--- src/rtl/ps2_pkg.sv ---
// Shared PS/2 receive definitions: frame FSM states, frame bit levels and the parity helper.
// Used by ps2_rx_fifo and ps2_sync_fifo.
package ps2_pkg;

    localparam int PS2_DATA_BITS = 8;

    localparam logic PS2_START_LEVEL = 1'b0;
    localparam logic PS2_STOP_LEVEL  = 1'b1;

    typedef enum logic [1:0] {
        IDLE   = 2'd0,
        DATA   = 2'd1,
        PARITY = 2'd2,
        STOP   = 2'd3
    } ps2_state_e;

    // PS/2 uses odd parity: data bits plus parity bit carry an odd number of ones.
    function automatic logic odd_parity_ok(input logic [PS2_DATA_BITS-1:0] data,
                                           input logic                     parity);
        return ^{data, parity};
    endfunction

endpackage

--- src/rtl/ps2_sync_fifo.sv ---
// Show-ahead receive FIFO for PS/2 bytes; DEPTH must be a power of two so pointers wrap naturally.
// Simultaneous push and pop on a full FIFO both succeed; a pop on an empty FIFO is ignored.
module ps2_sync_fifo
    import ps2_pkg::*;
#(
    parameter int DEPTH = 4
) (
    input  logic                       clk,
    input  logic                       reset,
    input  logic                       wr_en,
    input  logic [PS2_DATA_BITS-1:0]   wr_data,
    input  logic                       rd_en,
    output logic [PS2_DATA_BITS-1:0]   rd_data,
    output logic                       wr_accept,
    output logic                       empty,
    output logic                       full,
    output logic [$clog2(DEPTH+1)-1:0] count
);

    localparam int PW = $clog2(DEPTH);
    localparam int CW = $clog2(DEPTH+1);
    localparam logic [CW-1:0] DEPTH_C = CW'(DEPTH);

    logic [PS2_DATA_BITS-1:0] mem_q [DEPTH];
    logic [PW-1:0]            wr_ptr_q, wr_ptr_d;
    logic [PW-1:0]            rd_ptr_q, rd_ptr_d;
    logic [CW-1:0]            count_q, count_d;
    logic                     do_wr, do_rd;

    always_comb begin
        // NOTE: every signal written here gets a default first, so no path can infer a latch.
        do_rd    = rd_en && (count_q != '0);
        do_wr    = wr_en && ((count_q != DEPTH_C) || do_rd);
        wr_ptr_d = wr_ptr_q;
        rd_ptr_d = rd_ptr_q;
        count_d  = count_q;
        if (do_wr) begin
            wr_ptr_d = wr_ptr_q + 1'b1;
        end
        if (do_rd) begin
            rd_ptr_d = rd_ptr_q + 1'b1;
        end
        case ({do_wr, do_rd})
            2'b10:   count_d = count_q + 1'b1;
            2'b01:   count_d = count_q - 1'b1;
            default: count_d = count_q;
        endcase
    end

    always_ff @(posedge clk or posedge reset) begin
        // NOTE: state flops use non-blocking assignments so every flop samples pre-edge values.
        if (reset) begin
            wr_ptr_q <= '0;
            rd_ptr_q <= '0;
            count_q  <= '0;
        end else begin
            wr_ptr_q <= wr_ptr_d;
            rd_ptr_q <= rd_ptr_d;
            count_q  <= count_d;
        end
    end

    // NOTE: storage is deliberately not reset; pointers and count alone decide which entries are live.
    always_ff @(posedge clk) begin
        if (do_wr) begin
            mem_q[wr_ptr_q] <= wr_data;
        end
    end

    assign empty     = (count_q == '0);
    assign full      = (count_q == DEPTH_C);
    assign count     = count_q;
    assign wr_accept = do_wr;
    assign rd_data   = empty ? '0 : mem_q[rd_ptr_q];

endmodule

--- src/rtl/ps2_rx_fifo.sv ---
// PS/2 receive controller: line synchroniser, glitch filter, frame FSM with timeout, sticky flags and RX FIFO.
// Define PS2_PARITY_CHECK_EN to drop bytes with bad odd parity; otherwise the parity bit is ignored.
module ps2_rx_fifo
    import ps2_pkg::*;
#(
    parameter int DEPTH          = 4,
    parameter int SYNC_STAGES    = 2,
    parameter int FILTER_LEN     = 4,
    parameter int TIMEOUT_CYCLES = 20000
) (
    input  logic                       clk,
    input  logic                       reset,
    input  logic                       ps2_clk,
    input  logic                       ps2_data,
    input  logic                       rd_en,
    input  logic                       int_clear,
    input  logic                       err_clear,
    output logic [PS2_DATA_BITS-1:0]   data_out,
    output logic                       empty,
    output logic                       full,
    output logic [$clog2(DEPTH+1)-1:0] count,
    output logic                       valid,
    output logic                       interrupt,
    output logic                       overflow,
    output logic                       frame_err
);

    localparam int LINE_CLK  = 0;
    localparam int LINE_DATA = 1;
    localparam int FCW = (FILTER_LEN > 1) ? $clog2(FILTER_LEN) : 1;
    localparam logic [FCW-1:0] FILT_LAST = FCW'(FILTER_LEN - 1);
    localparam int TCW = $clog2(TIMEOUT_CYCLES + 1);
    localparam logic [TCW-1:0] TO_LAST = TCW'(TIMEOUT_CYCLES - 1);
    localparam int BCW = $clog2(PS2_DATA_BITS);
    localparam logic [BCW-1:0] BIT_LAST = BCW'(PS2_DATA_BITS - 1);

`ifdef PS2_PARITY_CHECK_EN
    localparam logic PARITY_BYPASS = 1'b0;
`else
    localparam logic PARITY_BYPASS = 1'b1;
`endif

    logic [1:0]                   raw_lines;
    logic [1:0][SYNC_STAGES-1:0]  sync_q, sync_d;
    logic [1:0][FCW-1:0]          fcnt_q, fcnt_d;
    logic [1:0]                   filt_q, filt_d;
    logic                         clk_prev_q, clk_prev_d;
    logic                         sample_evt;
    logic                         line_data;

    ps2_state_e                   state_q, state_d;
    logic [BCW-1:0]               bitcnt_q, bitcnt_d;
    logic [PS2_DATA_BITS-1:0]     shift_q, shift_d;
    logic                         parity_q, parity_d;
    logic [TCW-1:0]               to_cnt_q, to_cnt_d;
    logic                         timeout_hit;
    logic                         parity_ok;
    logic                         ferr_set;

    logic                         push_q, push_d;
    logic [PS2_DATA_BITS-1:0]     push_byte_q, push_byte_d;
    logic                         fifo_wr_accept;

    logic                         valid_q, valid_d;
    logic                         interrupt_q, interrupt_d;
    logic                         overflow_q, overflow_d;
    logic                         frame_err_q, frame_err_d;

    assign raw_lines = {ps2_data, ps2_clk};

    // A filtered line only follows its synchronised input after FILTER_LEN identical samples in a row.
    always_comb begin
        for (int i = 0; i < 2; i++) begin
            sync_d[i] = {sync_q[i][SYNC_STAGES-2:0], raw_lines[i]};
            filt_d[i] = filt_q[i];
            fcnt_d[i] = '0;
            if (sync_q[i][SYNC_STAGES-1] != filt_q[i]) begin
                if (fcnt_q[i] == FILT_LAST) begin
                    filt_d[i] = sync_q[i][SYNC_STAGES-1];
                end else begin
                    fcnt_d[i] = fcnt_q[i] + 1'b1;
                end
            end
        end
    end

    assign clk_prev_d  = filt_q[LINE_CLK];
    assign sample_evt  = clk_prev_q && !filt_q[LINE_CLK];
    assign line_data   = filt_q[LINE_DATA];
    assign timeout_hit = (state_q != IDLE) && (to_cnt_q == TO_LAST);
    assign parity_ok   = PARITY_BYPASS || odd_parity_ok(shift_q, parity_q);

    always_comb begin
        state_d     = state_q;
        bitcnt_d    = bitcnt_q;
        shift_d     = shift_q;
        parity_d    = parity_q;
        push_d      = 1'b0;
        push_byte_d = push_byte_q;
        ferr_set    = 1'b0;
        to_cnt_d    = '0;
        if (state_q != IDLE && !sample_evt) begin
            to_cnt_d = to_cnt_q + 1'b1;
        end
        if (sample_evt) begin
            case (state_q)
                IDLE: begin
                    if (line_data == PS2_START_LEVEL) begin
                        state_d  = DATA;
                        bitcnt_d = '0;
                    end else begin
                        ferr_set = 1'b1;
                    end
                end
                DATA: begin
                    shift_d  = {line_data, shift_q[PS2_DATA_BITS-1:1]};
                    bitcnt_d = bitcnt_q + 1'b1;
                    if (bitcnt_q == BIT_LAST) begin
                        state_d = PARITY;
                    end
                end
                PARITY: begin
                    parity_d = line_data;
                    state_d  = STOP;
                end
                STOP: begin
                    if (line_data == PS2_STOP_LEVEL && parity_ok) begin
                        push_d      = 1'b1;
                        push_byte_d = shift_q;
                    end else begin
                        ferr_set = 1'b1;
                    end
                    state_d = IDLE;
                end
                default: state_d = IDLE;
            endcase
        end else if (timeout_hit) begin
            ferr_set = 1'b1;
            state_d  = IDLE;
            shift_d  = '0;
            to_cnt_d = '0;
        end
    end

    ps2_sync_fifo #(
        .DEPTH (DEPTH)
    ) u_fifo (
        .clk       (clk),
        .reset     (reset),
        .wr_en     (push_q),
        .wr_data   (push_byte_q),
        .rd_en     (rd_en),
        .rd_data   (data_out),
        .wr_accept (fifo_wr_accept),
        .empty     (empty),
        .full      (full),
        .count     (count)
    );

    // Sticky flags: a set arriving in the same cycle as its clear takes priority.
    always_comb begin
        valid_d     = fifo_wr_accept;
        interrupt_d = fifo_wr_accept || (interrupt_q && !int_clear);
        overflow_d  = (push_q && !fifo_wr_accept) || (overflow_q && !err_clear);
        frame_err_d = ferr_set || (frame_err_q && !err_clear);
    end

    always_ff @(posedge clk or posedge reset) begin
        if (reset) begin
            sync_q      <= '1;
            fcnt_q      <= '0;
            filt_q      <= '1;
            clk_prev_q  <= 1'b1;
            state_q     <= IDLE;
            bitcnt_q    <= '0;
            shift_q     <= '0;
            parity_q    <= 1'b0;
            to_cnt_q    <= '0;
            push_q      <= 1'b0;
            push_byte_q <= '0;
            valid_q     <= 1'b0;
            interrupt_q <= 1'b0;
            overflow_q  <= 1'b0;
            frame_err_q <= 1'b0;
        end else begin
            sync_q      <= sync_d;
            fcnt_q      <= fcnt_d;
            filt_q      <= filt_d;
            clk_prev_q  <= clk_prev_d;
            state_q     <= state_d;
            bitcnt_q    <= bitcnt_d;
            shift_q     <= shift_d;
            parity_q    <= parity_d;
            to_cnt_q    <= to_cnt_d;
            push_q      <= push_d;
            push_byte_q <= push_byte_d;
            valid_q     <= valid_d;
            interrupt_q <= interrupt_d;
            overflow_q  <= overflow_d;
            frame_err_q <= frame_err_d;
        end
    end

    assign valid     = valid_q;
    assign interrupt = interrupt_q;
    assign overflow  = overflow_q;
    assign frame_err = frame_err_q;

endmodule

--- config.mk ---
export PLATFORM = asap7
export DESIGN_NAME = ps2_rx_fifo
export DESIGN_NICKNAME = d
export VERILOG_FILES = /design/src/rtl/ps2_pkg.sv /design/src/rtl/ps2_sync_fifo.sv /design/src/rtl/ps2_rx_fifo.sv
export SDC_FILE = /design/constraint.sdc
export NUM_CORES = 1
export LEC_CHECK = 0
export ABC_AREA = 1
export CORE_ASPECT_RATIO = 0.5
export CORE_MARGIN = 2.5
export CORE_UTILIZATION = 68
export CORNER = TC
export CTS_CLUSTER_DIAMETER = 8
export DETAILED_ROUTE_END_ITERATION = 7
export DONT_BUFFER_PORTS = 1
export GPL_TIMING_DRIVEN = 0
export PLACE_DENSITY_LB_ADDON = 0.25
export SLEW_MARGIN = 25
export SYNTH_ARGS = -nofsm -noshare
export SYNTH_HDL_FRONTEND = slang
export SYNTH_HIERARCHICAL = 1
export SYNTH_MINIMUM_KEEP_SIZE = 0
export SYNTH_SLANG_ARGS = --single-unit
--- constraint.sdc ---
# times in ps, capacitances in fF
create_clock -name clk -period 350 [get_ports clk]
set_input_delay 35 -clock clk [delete_from_list [all_inputs] [get_ports clk]]
set_output_delay 35 -clock clk [all_outputs]
set_load 5 [all_outputs]
# == Word-level counts from Yosys, hierarchy flattened ==
# Memory sizes are Yosys's and may differ from the RTL's.
# Index checks and enable logic that the tools add are counted.
# word_totals
reg_bits,59
ram_bits,32
in_bits,7
out_inout_bits,17
elab_cells,105
memories,1
# classes
n_addsub,8
n_eq_ne,17
muxes,28
n_reduce_logical,31
# memory_table
memory,words,word_bits,rd,rd_clocked_by_memory_dff,wr,line_no,text
u_fifo.mem_q,4,8,1,0,1,ps2_sync_fifo.sv:24,logic [PS2_DATA_BITS-1:0] mem_q [DEPTH];
# ops
cell,count
15-bit two-way mux,3
8-bit two-way mux,4
2-bit two-way mux,8
"15-bit by 1-bit adder with 15-bit output, second input constant",1
"15-bit == test, second input constant",1
3-bit case mux with 2 select lines,2
"2-bit == test, second input constant",5
1-bit logical AND,9
"3-bit inequality test, second input constant",3
3-bit AND reduction,3
"2-bit by 1-bit adder with 2-bit output, second input constant",4
1-bit two-way mux,8
2-bit case mux with 4 select lines,1
2-bit nonzero test,4
"3-bit by 1-bit adder with 3-bit output, second input constant",2
"3-bit == test, second input constant",2
2-bit AND reduction,3
1-bit logical NOT,5
"2-bit by 1-bit == test with 1-bit output, second input constant",2
1-bit logical OR,4
3-bit logical NOT,1
3-bit two-way mux,1
3-bit nonzero test,1
"3-bit by 1-bit subtractor with 3-bit output, second input constant",1
5 further kinds,6

# == Longest topological paths before layout ==
# Gate-level depths: netlist (run 1).
# logic_depth
ltp_word,7
ltp_mapped,8
ltp_nobuf,8

# == Hierarchy ==
# Netlist (run 1), hierarchy kept.
# modules_own_cells
mod,instances,cells_each,area_per_inst_um2,seq_area_each_um2
ps2_rx_fifo,1,255,37.821,19.712
ps2_sync_fifo,1,198,26.988,11.985

# == Worst setup path after synthesis (run 1) ==
# No wires, ideal clock.
# synth_path
path_kind,reg-to-output
start,reg u_fifo.count_q[2] (netlist: u_fifo/count[2])
end,out data_out[0]
arrival_ps,254.5
required_time_ps,315.0
setup_slack_ps,60.5
stages_incl_launch_ff,4
path_buffers,0
path_cell_list,DFFASRHQNx1 -> INVx1 -> NOR2x1 -> AOI21x1
# synth_between
elab_chain_cells,2
# synth_rtl
element,line_no,text
start: declaration,ps2_sync_fifo.sv:27,"logic [CW-1:0] count_q, count_d;"
start signal: assignment,ps2_sync_fifo.sv:59,count_q <= count_d;
3-bit logical NOT,ps2_sync_fifo.sv:70,assign empty = (count_q == '0);
via empty,ps2_rx_fifo.sv:19,"output logic empty,"
8-bit two-way mux,ps2_sync_fifo.sv:74,assign rd_data = empty ? '0 : mem_q[rd_ptr_q];
end: declaration,ps2_rx_fifo.sv:18,"output logic [PS2_DATA_BITS-1:0] data_out,"
# The timed path passes the listed nets, and every way through them passes these cells.

# == Worst setup path in the final report (run 1) ==
# layout_path
start,reg u_fifo.rd_ptr_q[1]
end,out data_out[1]
# layout_between
elab_chain_cells,2
# layout_rtl
element,line_no,text
start: declaration,ps2_sync_fifo.sv:26,"logic [PW-1:0] rd_ptr_q, rd_ptr_d;"
start signal: assignment,ps2_sync_fifo.sv:58,rd_ptr_q <= rd_ptr_d;
memory read 4 x 8 bit,--,
8-bit two-way mux,ps2_sync_fifo.sv:74,
# Every way passes these cells.

==> results.toml, run 1 <==
[synth]
ys_ff_latch = 91
netlist_area_um2 = 64.8
synth.yosys.seq_area_share_pct = 48.9
avgSynthCellArea_um2 = 0.143
synth_top_area_share_pct = 34.5
syn_inst = 453
synth.area.top_cells = "DFFASRHQNx1, DFFHQNx1, AO21x1"
yosysWarnings = 33
yosysTopAreaCell = "DFFASRHQNx1"
synth.distinct_cells = 36

[critical_path]
worstReg2RegStart = "u_fifo/count[0]"
worst_setup_path_end_kind = "primary output"
reg2regPathDepth = 8
start_kind = "flip-flop"
rrSetupSlack_ps = 54
r2r_end = "u_fifo/mem_q[1][7]"
cp.arrival_ps = 297
crit_start = "u_fifo/rd_ptr_q[1]"
path_max_fanout = 10
cp_data_required_time_ps = 315
critPathKind = "flip-flop to primary output"

[die]
die_x_um = 18.8
placementRows = 24
start_util_pct = 72.9
pin_count = 24
die_y_um = 11.9
core_um2 = 88.9
die_area_um2 = 224

[timing]
finalMaxSlewViolations = 0
grt_setup_unrepaired = "no"
finalSetupViolCount = 0
fin_crit_ps = 332
fin_ws_ps = 18.5
fin_crit_sh_pct = 94.7
fin_worst_skew_ps = 4.49
fin_tns_setup_ps = 0
hold_viol_final = 0
holdWs_ps = 1.07
relSlewSlack_pct = 71.8
tightest_slew_ps = 90.4
max_freq_ghz = 3.02

[clock_tree]
clk_latency_ps = 66
cts_root_buf = "BUFx4"
cts.htree.levels = 3
cts_tree = "done"
postCtsSetupRepairBufs = 0
clock_path_buffers = 2
cts.sinks = 91
numCtsBuffers = 9
clk_pin_slew_ps = 27

[placement]
gp_congestion = 0.535
port_buffers = 0
post-dp-hpwl_um = 765
dpl_cell_area_um2 = 69.2
post-place-ws_ps = 29.2

[pwr]
p_int_mw = 0.619
seq_power_share_pct = 38.2
p_per_area_mw_per_mm2 = 14800
ir_drop_v = 0.00453
p_sw_mw = 0.453
sw_frac_of_total_pct = 42.3
power_frac_comb_pct = 43.6
leakagePower_nw = 54.7
pwr-share-clk_pct = 18.1

[cells_and_area]
syn_to_final_growth_pct = 12.1
stdcell_area_um2 = 72.6
finalNetCount = 550
drive_gt1_share_pct = 20.4
post-route-util_pct = 81.7
num_antenna_cells = 0

[route]
wl_um = 1040
vias = 3983
drtPass1Iterations = 3
wl_per_cell_um = 1.75
drcViolationCount = 0
antenna_left = 0
routed_via_density = 6.68
drt_iter0_drc = 55

[outcome]
status = "finished clean"

[global_routing]
grt-ovfl-total = 0
grt_max_degree = 21
gr-usage-all-layers_pct = 6.03
grt_pass1_wl_um = 1760
first_global_vias = 3767

[job]
cap_violations = 0

[worst_hold_path]
hold_class = "input pin to async pin"
per-stage QoR:
stage / power, mW / instances
floorplan: 0.833 / 510
global placement: 0.873 / 558
CTS: 1.07 / 596
finish: 1.07 / 596
global route: 1.11 / 596
detailed placement: 0.882 / 560
sequential cells by signal (all words and copies together), names as in the netlist, 3 cells and up:
signal	flops
shift_q	8
bitcnt_q	3
push_byte_q	8
u_fifo/count	3
u_fifo/mem_q	32
fcnt_q	4
to_cnt_q	15
layout by cell type, fill, tap and decap left out, types with 3 or more instances in the layout:
cell type     n
AO21x1       76
NOR2x1       59
DFFASRHQNx1  59
TIEHIx1      59
INVx1        56
NAND2x1      36
DFFHQNx1     32
BUFx2        26
AOI21x1      16
AND3x1       15
OAI21x1      14
AND2x2       12
BUFx4         9
NAND2x2       8
OA21x2        7
INVx2         6
NOR2x2        6
AND2x4        5
BUFx6f        5
XOR2x2        5
AO21x2        4
OR3x1         4
INVx3         3
NOR3x1        3
OR2x2         3
BUFx12f       3
XNOR2x2       3
cells by family after synthesis:
logic type,after synthesis,synth area share (%)
compound gates,120,18.1
xor+xnor,8,1.98
buf+inv,75,6.88
flops,91,48.9
other cells,2,0.135
simple gates,157,24.0
cell usage after synthesis (all sizes together):
library cell	count
AND2	17
NAND3	2
NOR2	65
OAI21	14
AO21	80
NOR3	4
OR2	3
DFFHQN	32
AOI22	1
XOR2	5
DFFASRHQN	59
AND3	15
AND4	1
OAI22	1
BUF	11
XNOR2	3
AOI211	1
INV	64
TIEHI	2
AOI21	16
OA21	7
OR5	1
OR3	4
NAND2	44
OR4	1
routing by layer:
| metal | GRT usage, % | vias to the layer above | share of wire [%] | routed length (um) |
|---|---|---|---|---|
| M7 | 0 | - | 0 | 0 |
| M6 | 0 | 0 | 0 | 0 |
| M5 | 1.21 | 0 | 2.0 | 21 |
| M4 | 2.38 | 23 | 9.3 | 97 |
| M3 | 12.9 | 213 | 52 | 546 |
| M2 | 12.6 | 2188 | 36 | 377 |
| M1 | - | 1559 | - | - |
power groups by stage:
| stage | Combinational, mW | Clock [mW] | Sequential (mW) |
|---|---|---|---|
| floorplan | 0.419 | 0 | 0.414 |
| global placement | 0.455 | 0 | 0.418 |
| detailed placement | 0.463 | 0 | 0.419 |
| CTS | 0.470 | 0.194 | 0.410 |
| global route | 0.491 | 0.203 | 0.414 |
| finish | 0.468 | 0.194 | 0.410 |
layout make-up:
type                       count  area [um^2]
buffer                        11         1.55
tie                           59         2.58
tap                           48         1.40
fill                         391         16.3
multi-input combinational    285         28.6
timing repair buffer          22         1.95
clock inverter                 3        0.248
sequential                    91         31.7
clock buffer                  13         1.62
inverter                      64         2.96
repair_timing:
item	CTS	global route
endpoints found under the hold margin	31	0
resized for setup	2	1
pin swaps	1	0
setup endpoints to repair	8	2
hold buffers	20	0
worst max path at each step:
stage,end,slack (ps),cells after the start
finish,data_out[1],18,6
global route,data_out[1],5,6
CTS,data_out[1],6,6
detailed placement,data_out[1],29,3
global placement,data_out[1],30,3
floorplan,data_out[0],61,3
critical path: stages, from the launching register on:
cell         delay [ps]
DFFASRHQNx1          58
BUFx2                32
INVx2                20
BUFx2                36
AO21x1               27
AO21x1               23
AOI21x1              31
Power figures use the tool's default switching activity.
==> run 2, diff against run 1 <==
Settings changed: ABC_AREA 1 to 0, CTS_CLUSTER_DIAMETER 8 to 40.
==> run 2 against run 1 <==
  * Core utilization is 0.73 points lower
  * Cell count decreased by 2.9%
  * Design area down 1.3%
  * Total power down 26%
  * Sequential cell count unchanged
  * Register-to-register slack improved by 11 ps
  * Synthesized cell count is 3.3% lower
  * Combinational power decreased by 51%
  * Critical path depth fell by 1
  * Hold slack better by 3.5 ps
  * Critical path type unchanged
==> results.toml, run 2 <==
[synth]
avgSynthCellArea_um2 = 0.146
synthTopCellsByCount = "DFFASRHQNx1, INVx1, NAND2x1"
yosysWarnings = 33
ys_ff_latch = 91
yosys.cell_count.top_type = "DFFASRHQNx1"
syn_inst = 438
yosys_most_used_dff = "DFFASRHQNx1"
netlist_area_um2 = 64.1
synth.distinct_cells = 33
synth.area.top_cells = "DFFASRHQNx1, DFFHQNx1, NAND2x1"
async_reset_ff_share_pct = 64.8
synth.yosys.seq_area_share_pct = 49.5
yosysTopAreaCell = "DFFASRHQNx1"
synth_top_area_share_pct = 34.9

[placement]
dp_cells = 545
post-dp-hpwl_um = 808
port_buffers = 0
post-place-ws_ps = 73.2
gp_congestion = 0.527
dpl_cell_area_um2 = 68.5

[critical_path]
worstReg2RegStart = "to_cnt_q[1]"
cp_data_required_time_ps = 315
critPathKind = "flip-flop to primary output"
rrSetupSlack_ps = 65
critPathMaxStageDelay_ps = 58
crit_chain = "BUFx2 -> BUFx2 -> NAND2x1 -> OA211x2 -> OA21x2"
crit_top_cell = "BUFx2"
path_max_fanout = 10
crit_start = "u_fifo/rd_ptr_q[0]"
cp.arrival_ps = 284
start_kind = "flip-flop"
worst_setup_path_end_kind = "primary output"
worst_path_max_delay_cell = "DFFASRHQNx1"

[timing]
relSlewSlack_pct = 63.5
tightest_slew_ps = 117
max_freq_ghz = 3.13
grt_setup_unrepaired = "no"
fin_crit_sh_pct = 91.2
hold_viol_final = 0
fin_ws_ps = 30.9
finalSetupViolCount = 0
fin_crit_ps = 319
finalMaxSlewViolations = 0
holdWs_ps = 4.59
fin_tns_setup_ps = 0
fin_worst_skew_ps = 4.19

[clock_tree]
cts.sinks = 91
cts_tree = "done"
clk_pin_slew_ps = 28
clock_path_buffers = 2
postCtsSetupRepairBufs = 0
cts.htree.levels = 3
clk_latency_ps = 64
numCtsBuffers = 9
cts_root_buf = "BUFx4"
cts.repair.resized = 0

[cells_and_area]
stdcell_area_um2 = 71.7
top_register = "u_fifo/mem_q"
num_antenna_cells = 0
ff_latch_area_um2 = 31.7
finalNetCount = 533
syn_to_final_growth_pct = 11.9
largest_reg_flops = 32
post-route-util_pct = 81.0
top_regs = "u_fifo/mem_q (32), to_cnt_q (15)"
stdcell_count = 579
n_fill_cell = 421
drive_gt1_share_pct = 30.3
final_cell_mix = "DFFASRHQNx1, TIEHIx1, INVx1"
multi_input_comb_area_um2 = 27.6

[pwr]
total_power_mw = 0.794
ir_drop_v = 0.00380
p_per_area_mw_per_mm2 = 11100
leakagePower_nw = 59.1

[route]
drcViolationCount = 0
routed_via_density = 7.20
wl_per_cell_um = 1.85
drt_iter0_drc = 136
drtPass1Iterations = 4
antenna_left = 0
vias = 4171
wl_um = 1070

[global_routing]
grt_max_degree = 23
grt_pass1_wl_um = 1780
grt-ovfl-total = 0
first_global_vias = 3809
gr-usage-all-layers_pct = 6.02

[outcome]
status = "finished clean"

[die]
placementRows = 24
die_area_um2 = 222
die_x_um = 18.7
pin_count = 24
start_util_pct = 72.4
die_y_um = 11.9
core_um2 = 88.5

[job]
cap_violations = 0

[worst_hold_path]
hold_class = "input pin to async pin"
run 2: path summary, 6_finish.rpt:
kind	to	depth (start not counted)
worst min-delay path	u_fifo/rd_ptr_q[1]	4
worst max-delay path	data_out[4]	5
max in group asynchronous	sync_d[3]	5
worst min register to register	sync_q[1]	1
min in group clk	u_fifo/rd_ptr_q[0]	4
worst max register to register	to_cnt_q[10]	4
run 2: routing by layer:
metal / GRT usage [%] / share of wire (%) / wire [um] / up-vias
M1: - / - / - / 1593
M2: 13.1 / 36 / 386 / 2293
M3: 12.8 / 53 / 567 / 253
M4: 2.11 / 9.5 / 102 / 32
M5: 0.898 / 1.5 / 16 / 0
M6: 0 / 0 / 0 / 0
M7: 0 / 0 / 0 / -
run 2: logic make-up (layout without fill, tap and decap cells):
family	after synthesis	in the layout	share of synthesized area, %
compound gates	113	113	19.9
other cells	2	59	0.137
simple gates	140	140	20.0
xor+xnor	13	13	3.25
flops	91	91	49.5
buf+inv	79	115	7.26
run 2: worst max-delay path, delay by kind of cell (launching register included):
kind	cells	cell delay (ps)
flops	1	58
buf+inv	2	73
simple gates	1	15
compound gates	2	72
run 2: what timing repair did:
action | CTS | global route
hold buffers | 16 | 2
setup endpoints to repair | 0 | 0
endpoints found under the hold margin | 25 | 2
run 2: power by group:
group          leakage, nW  switching [mW]  internal (mW)  total [mW]
sequential            16.1          0.0515          0.319       0.370
clock                 2.36           0.101         0.0914       0.193
combinational         40.7           0.127          0.104       0.231
run 2: cell type report:
| class | count | area share (%) |
|---|---|---|
| sequential | 91 | 44.2 |
| multi-input combinational | 266 | 38.5 |
| inverter | 58 | 3.62 |
| tie | 59 | 3.60 |
| buffer | 21 | 2.89 |
| timing repair buffer | 20 | 2.56 |
| clock buffer | 13 | 2.32 |
| tap | 48 | 1.95 |
| clock inverter | 3 | 0.305 |
